File: src/rtl/rectangle128_keysched_pkg.sv
// Shared constants, FSM encodings and key-state helpers for the RECTANGLE128 key schedule.
package rectangle128_keysched_pkg;

  localparam int unsigned RECT_NUM_RKEYS = 26;
  localparam int unsigned RECT_ADDR_W    = 5;
  localparam int unsigned RECT_KEY_W     = 128;
  localparam int unsigned RECT_RK_W      = 64;
  localparam int unsigned RECT_ROW_W     = 32;
  localparam int unsigned RECT_RC_W      = 5;

  localparam logic [RECT_RC_W-1:0] RECT_RC_INIT = 5'h01;

  localparam logic [1:0] IDLE   = 2'd0;
  localparam logic [1:0] EXPAND = 2'd1;
  localparam logic [1:0] READY  = 2'd2;

  // 128-bit key state viewed as four 32-bit rows; row0 occupies the low bits.
  typedef struct packed {
    logic [RECT_ROW_W-1:0] row3;
    logic [RECT_ROW_W-1:0] row2;
    logic [RECT_ROW_W-1:0] row1;
    logic [RECT_ROW_W-1:0] row0;
  } key_rows_t;

  function automatic logic [RECT_RC_W-1:0] rc_next(input logic [RECT_RC_W-1:0] rc);
    return {rc[3:0], rc[4] ^ rc[2]};
  endfunction

  function automatic logic [RECT_RK_W-1:0] rk_extract(input key_rows_t k);
    return {k.row3[15:0], k.row2[15:0], k.row1[15:0], k.row0[15:0]};
  endfunction

endpackage

File: src/rtl/rectangle128_sbox.sv
// RECTANGLE 4-bit S-box; bit 0 of x/y_c maps to row 0 of the key/state column.
module rectangle128_sbox (
  input  logic [3:0] x,
  output logic [3:0] y_c
);

  always_comb begin
    y_c = 4'h0;
    case (x)
      4'h0: y_c = 4'h6;
      4'h1: y_c = 4'h5;
      4'h2: y_c = 4'hC;
      4'h3: y_c = 4'hA;
      4'h4: y_c = 4'h1;
      4'h5: y_c = 4'hE;
      4'h6: y_c = 4'h7;
      4'h7: y_c = 4'h9;
      4'h8: y_c = 4'hB;
      4'h9: y_c = 4'h0;
      4'hA: y_c = 4'h3;
      4'hB: y_c = 4'hD;
      4'hC: y_c = 4'h8;
      4'hD: y_c = 4'hF;
      4'hE: y_c = 4'h4;
      4'hF: y_c = 4'h2;
      default: y_c = 4'h0;
    endcase
  end

endmodule

File: src/rtl/rectangle128_keysched.sv
// RECTANGLE128 key expansion into a 26-entry round-key store with combinational read.
// Optional RECTANGLE128_KEY_ZEROIZE_EN adds a single-cycle zeroize input.
module rectangle128_keysched
  import rectangle128_keysched_pkg::*;
#(
  parameter int unsigned           NUM_RKEYS = RECT_NUM_RKEYS,
  parameter logic [RECT_RC_W-1:0]  RC_INIT   = RECT_RC_INIT
) (
  input  logic                   Clk,
  input  logic                   Rst,
`ifdef RECTANGLE128_KEY_ZEROIZE_EN
  input  logic                   zeroize,
`endif
  input  logic                   keyLoad,
  input  logic [RECT_KEY_W-1:0]  masterKey,
  input  logic [RECT_ADDR_W-1:0] RAddr,
  output logic [RECT_RK_W-1:0]   roundKey,
  output logic                   skey_ready,
  output logic                   busy
);

  logic [1:0]             state_q, state_d;
  key_rows_t              key_q, sb_rows, nx_rows;
  logic [RECT_RC_W-1:0]   rc_q;
  logic [RECT_ADDR_W-1:0] idx_q;
  logic [RECT_RK_W-1:0]   mem [NUM_RKEYS];
  logic [3:0]             sb_col [8];
  logic                   idx_last;
  logic                   zero_c;

`ifdef RECTANGLE128_KEY_ZEROIZE_EN
  assign zero_c = zeroize;
`else
  assign zero_c = 1'b0;
`endif

  assign idx_last = (idx_q == RECT_ADDR_W'(NUM_RKEYS - 1));

  // Column S-boxes on the eight low columns of the key state.
  for (genvar j = 0; j < 8; j++) begin : g_sbox
    rectangle128_sbox u_sbox (
      .x   ({key_q.row3[j], key_q.row2[j], key_q.row1[j], key_q.row0[j]}),
      .y_c (sb_col[j])
    );
  end

  // S-box substitution, generalized Feistel row mix and round constant.
  always_comb begin
    sb_rows = key_q;
    for (int j = 0; j < 8; j++) begin
      sb_rows.row0[j] = sb_col[j][0];
      sb_rows.row1[j] = sb_col[j][1];
      sb_rows.row2[j] = sb_col[j][2];
      sb_rows.row3[j] = sb_col[j][3];
    end
    nx_rows.row0 = {sb_rows.row0[23:0], sb_rows.row0[31:24]} ^ sb_rows.row1
                   ^ RECT_ROW_W'(rc_q);
    nx_rows.row1 = sb_rows.row2;
    nx_rows.row2 = sb_rows.row3;
    nx_rows.row3 = {sb_rows.row3[15:0], sb_rows.row3[31:16]} ^ sb_rows.row0;
  end

  // Next-state logic; a load restarts expansion from any state.
  always_comb begin
    state_d = state_q;
    case (state_q)
      IDLE:    if (keyLoad) state_d = EXPAND;
      EXPAND:  if (!keyLoad && idx_last) state_d = READY;
      READY:   if (keyLoad) state_d = EXPAND;
      default: state_d = IDLE;
    endcase
  end

  always_ff @(posedge Clk) begin
    if (Rst || zero_c) begin
      state_q    <= IDLE;
      key_q      <= '0;
      rc_q       <= Rst ? RC_INIT : '0;
      idx_q      <= '0;
      skey_ready <= 1'b0;
      busy       <= 1'b0;
      for (int i = 0; i < int'(NUM_RKEYS); i++) mem[i] <= '0;
    end else begin
      state_q    <= state_d;
      busy       <= (state_d == EXPAND);
      skey_ready <= (state_d == READY);
      if (keyLoad) begin
        key_q <= key_rows_t'(masterKey);
        rc_q  <= RC_INIT;
        idx_q <= '0;
      end else if (state_q == EXPAND) begin
        mem[idx_q] <= rk_extract(key_q);
        key_q      <= nx_rows;
        rc_q       <= rc_next(rc_q);
        idx_q      <= idx_q + RECT_ADDR_W'(1);
      end
    end
  end

  // Unmapped addresses read as zero; no bypass of same-cycle writes.
  assign roundKey = (32'(RAddr) < NUM_RKEYS) ? mem[RAddr] : '0;

endmodule

File: config.mk
export PLATFORM = ihp-sg13g2
export DESIGN_NAME = rectangle128_keysched
export DESIGN_NICKNAME = d
export VERILOG_FILES = /design/src/rtl/rectangle128_keysched_pkg.sv /design/src/rtl/rectangle128_sbox.sv /design/src/rtl/rectangle128_keysched.sv
export SDC_FILE = /design/constraint.sdc
export NUM_CORES = 2
export LEC_CHECK = 0
export ABC_AREA = 1
export CAP_MARGIN = 10
export CORE_MARGIN = 20
export CORE_UTILIZATION = 55
export CTS_BUF_LIST = sg13g2_buf_4 sg13g2_buf_8
export DETAILED_ROUTE_END_ITERATION = 12
export DONT_BUFFER_PORTS = 1
export PLACE_DENSITY = 0.84
export SLEW_MARGIN = 20
export SYNTH_ARGS = -nofsm -noshare
export SYNTH_HDL_FRONTEND = slang
export SYNTH_HIERARCHICAL = 1
export SYNTH_SLANG_ARGS = --single-unit
export TNS_END_PERCENT = 10
File: constraint.sdc
create_clock -name Clk -period 3.1 [get_ports Clk]
set_input_delay 0.775 -clock Clk [delete_from_list [all_inputs] [get_ports Clk]]
set_output_delay 0.775 -clock Clk [all_outputs]
set_load 0.1 [all_outputs]
==> impl_metrics.toml <==
[status]
status = "complete, but fails checks"
violations = "max-fanout violations, negative setup slack"

[floorplanning]
core_um2 = 307000
initial_core_util_pct = 55.6
taps = 0
die_w_um = 597
num_rows = 146
die_area_um2 = 357000
die_height_um = 597
ioPinCount = 202

[finish]
area_delta_synth_final_pct = 15.7
stdcell_count = 13400
drive_gt1_share_pct = 9.58
nets = 13500

[power]
power.internal_mw = 42.0
leakage_nw = 8110
vdd_drop_max_v = 0.00971
p_comb_share_pct = 7.6
p_per_area_nw_per_um2 = 260
power.switching_mw = 9.30
power.share.clock_pct = 28.3
seqPwrFrac_pct = 64.1
swShare_pct = 18.1

[routing]
drt_first_pass_iters = 5
drt-total-wl_mm = 468
drt-initial-drc-count = 8648
vias = 88300
wire_per_inst_um = 34.9
viasPerCell = 6.58
drc = 0
drtAntennaViolNets = 0

[global_route]
grt_max_degree = 653
grt_first_pass_wirelength_mm = 663
gr-total-overflow = 0
grt_use_total_pct = 16.0
grt_pass1_vias = 82500
antenna_found_initial = 3

[timing]
rsz0062_at_grt = "yes"
skew_ns = 0.0397
drv_fanout = 12
finalSetupTns_ns = -3.77
fin_crit_sh_pct = 106
clock.fmax_ghz = 0.305
finalHoldViolCount = 0
tightestPinTransition_ns = 0.888
final_max_slew_viol_count = 0
worst_slack_ns = -0.177
slew_headroom_pct = 64.6
period_minus_slack_ns = 3.28
setup_viol = 55

[hold_path]
worstHoldPathType = "reg -> reg"

[synthesis]
syn_area_um2 = 171000
yosys_most_used_dff = "dfrbpq_1"
yosys.cell_types.count = 35
synth_most_common_cell = "o21ai_1"
synth_largest_area_cell = "dfrbpq_1"
syn_inst = 10700
ys_ff_latch = 1869
synth_area_leaders = "dfrbpq_1, o21ai_1, nand2_1"
seq_area_frac_synth_pct = 53.6
yosysWarnings = 11
synth_top_cells_by_count = "o21ai_1, nand2_1, dfrbpq_1, a21oi_1, nand2b_1"
synth_top_area_share_pct = 53.6
avgSynthCellArea_um2 = 15.9

[placed_design]
dp_cells = 13100
dp_slack_ns = -1.15
numPortBuffers = 0
hpwl_mm = 332
gp_congestion = 0.552

[setup_path]
worst_ep_required_time_ns = 2.32
worst-setup-path-type = "in -> out"
crit_arrival_ns = 2.50
path_max_fanout = 356
startpoint_type = "input port"
worst_setup_path_end_kind = "primary output"

[job]
cap_violations = 0

[clocking]
cts_buffer_depth = 4
clk_pin_slew_ns = 0.03
ctsHoldBuffers = 0
cts_tree = "done"
cts-root-buf = "buf_8"
cts_sinks = 1869
htreeDepth = 6
clkLatencyLatePin_ns = 0.55
numCtsBuffers = 315
## cell type report
type | count | area (um2)
inverter | 443 | 2570
clock buffer | 337 | 7950
sequential | 1869 | 91600
timing repair buffer | 1516 | 17800
tie | 1869 | 13600
clock inverter | 3 | 16.3
fill | 14500 | 110000
antenna | 3 | 16.3
multi-input combinational | 7380 | 64200
## per-stage QoR
| stage | total power [mW] | utilization [%] | area (um2) | hold slack [ns] |
|---|---|---|---|---|
| after detailed placement | 36.8 | 60.8 | 187000 | 0.278 |
| after CTS | 50.8 | 63.8 | 196000 | 0.250 |
| final | 51.3 | 64.3 | 198000 | 0.287 |
| after floorplan | 35.5 | - | 184000 | 0.265 |
| after global placement | 36.7 | 60.8 | 187000 | 0.275 |
| after global routing | 52.2 | 64.3 | 198000 | 0.215 |
## state kept, by name, indices dropped and copies added, names as in the netlist
signal / count
idx_q: 5
key_q: 128
mem: 1729
rc_q: 5
state_q: 2
## final timing paths
path               start           end  slack (ns)  depth (start not counted)
min          mem[10][42]   mem[10][42]        0.29                          2
max reg2reg     idx_q[4]   mem[25][53]        0.60                          6
min reg2reg  mem[10][42]   mem[10][42]        0.29                          2
max             RAddr[2]  roundKey[17]       -0.18                         15
## routing by layer
metal | global-route usage, % | vias to the layer above | wire (um) | part of all wire (%)
Metal1 | - | 40400 | - | -
Metal2 | 36.5 | 41400 | 203000 | 43
Metal3 | 26.3 | 6164 | 209000 | 45
Metal5 | 0.254 | - | 4620 | 0.99
Metal4 | 1.97 | 312 | 51600 | 11
## power groups by stage
stage / Combinational, mW / Clock [mW] / Sequential (mW)
final: 3.90 / 14.5 / 32.9
after global routing: 4.20 / 15.1 / 32.9
after CTS: 3.63 / 14.2 / 32.9
after detailed placement: 3.50 / 0 / 33.3
after global placement: 3.43 / 0 / 33.3
after floorplan: 2.34 / 0 / 33.2
## cells in the final DEF, fill, tap and decap left out, types with 8 or more instances in the layout
cell type     n
o21ai_1    2341
nand2_1    2270
dfrbpq_1   1869
tiehi      1869
buf_1       896
a21oi_1     635
nand2b_1    603
nand3_1     576
buf_8       532
inv_1       422
nor2_1      269
buf_2       237
nand2_2     135
buf_4       128
a22oi_1     101
a21oi_2      82
nor2b_1      72
nor2_2       68
xor2_1       63
buf_16       60
or2_1        42
xnor2_1      34
nor3_1       17
a221oi_1     15
nand4_1      11
inv_2        10
inv_4        10
nor3_2        9
nor2b_2       9
and2_1        8
a21o_1        8
## logic make-up (layout without fill, tap and decap cells)
logic type,count (synthesis),after routing,synth area share (%)
buf+inv,1496,2299,9.22
mux,5,5,0.0531
flops,1869,1869,53.6
other cells,1,1872,0.00425
compound gates,3182,3182,17.2
xor+xnor,97,97,0.824
simple gates,4096,4096,19.1
## worst max-delay path: stages
cell      delay (ns)
buf_16          0.21
inv_16          0.04
buf_16          0.08
buf_8           0.09
buf_2           0.11
buf_8           0.09
nand2b_1        0.09
nand3_1         0.08
a21oi_1         0.15
nor2_1          0.12
nand2_1         0.09
nand2_1         0.05
nand2_2         0.07
buf_8           0.10
buf_16          0.09
## repair_timing
action,in CTS,in global routing
setup endpoints to repair,64,64
gates resized for setup,202,123
pin swaps,75,55
gates cloned,0,10
setup buffers,3,22
Note: power is estimated with default switching activity, not from simulation.
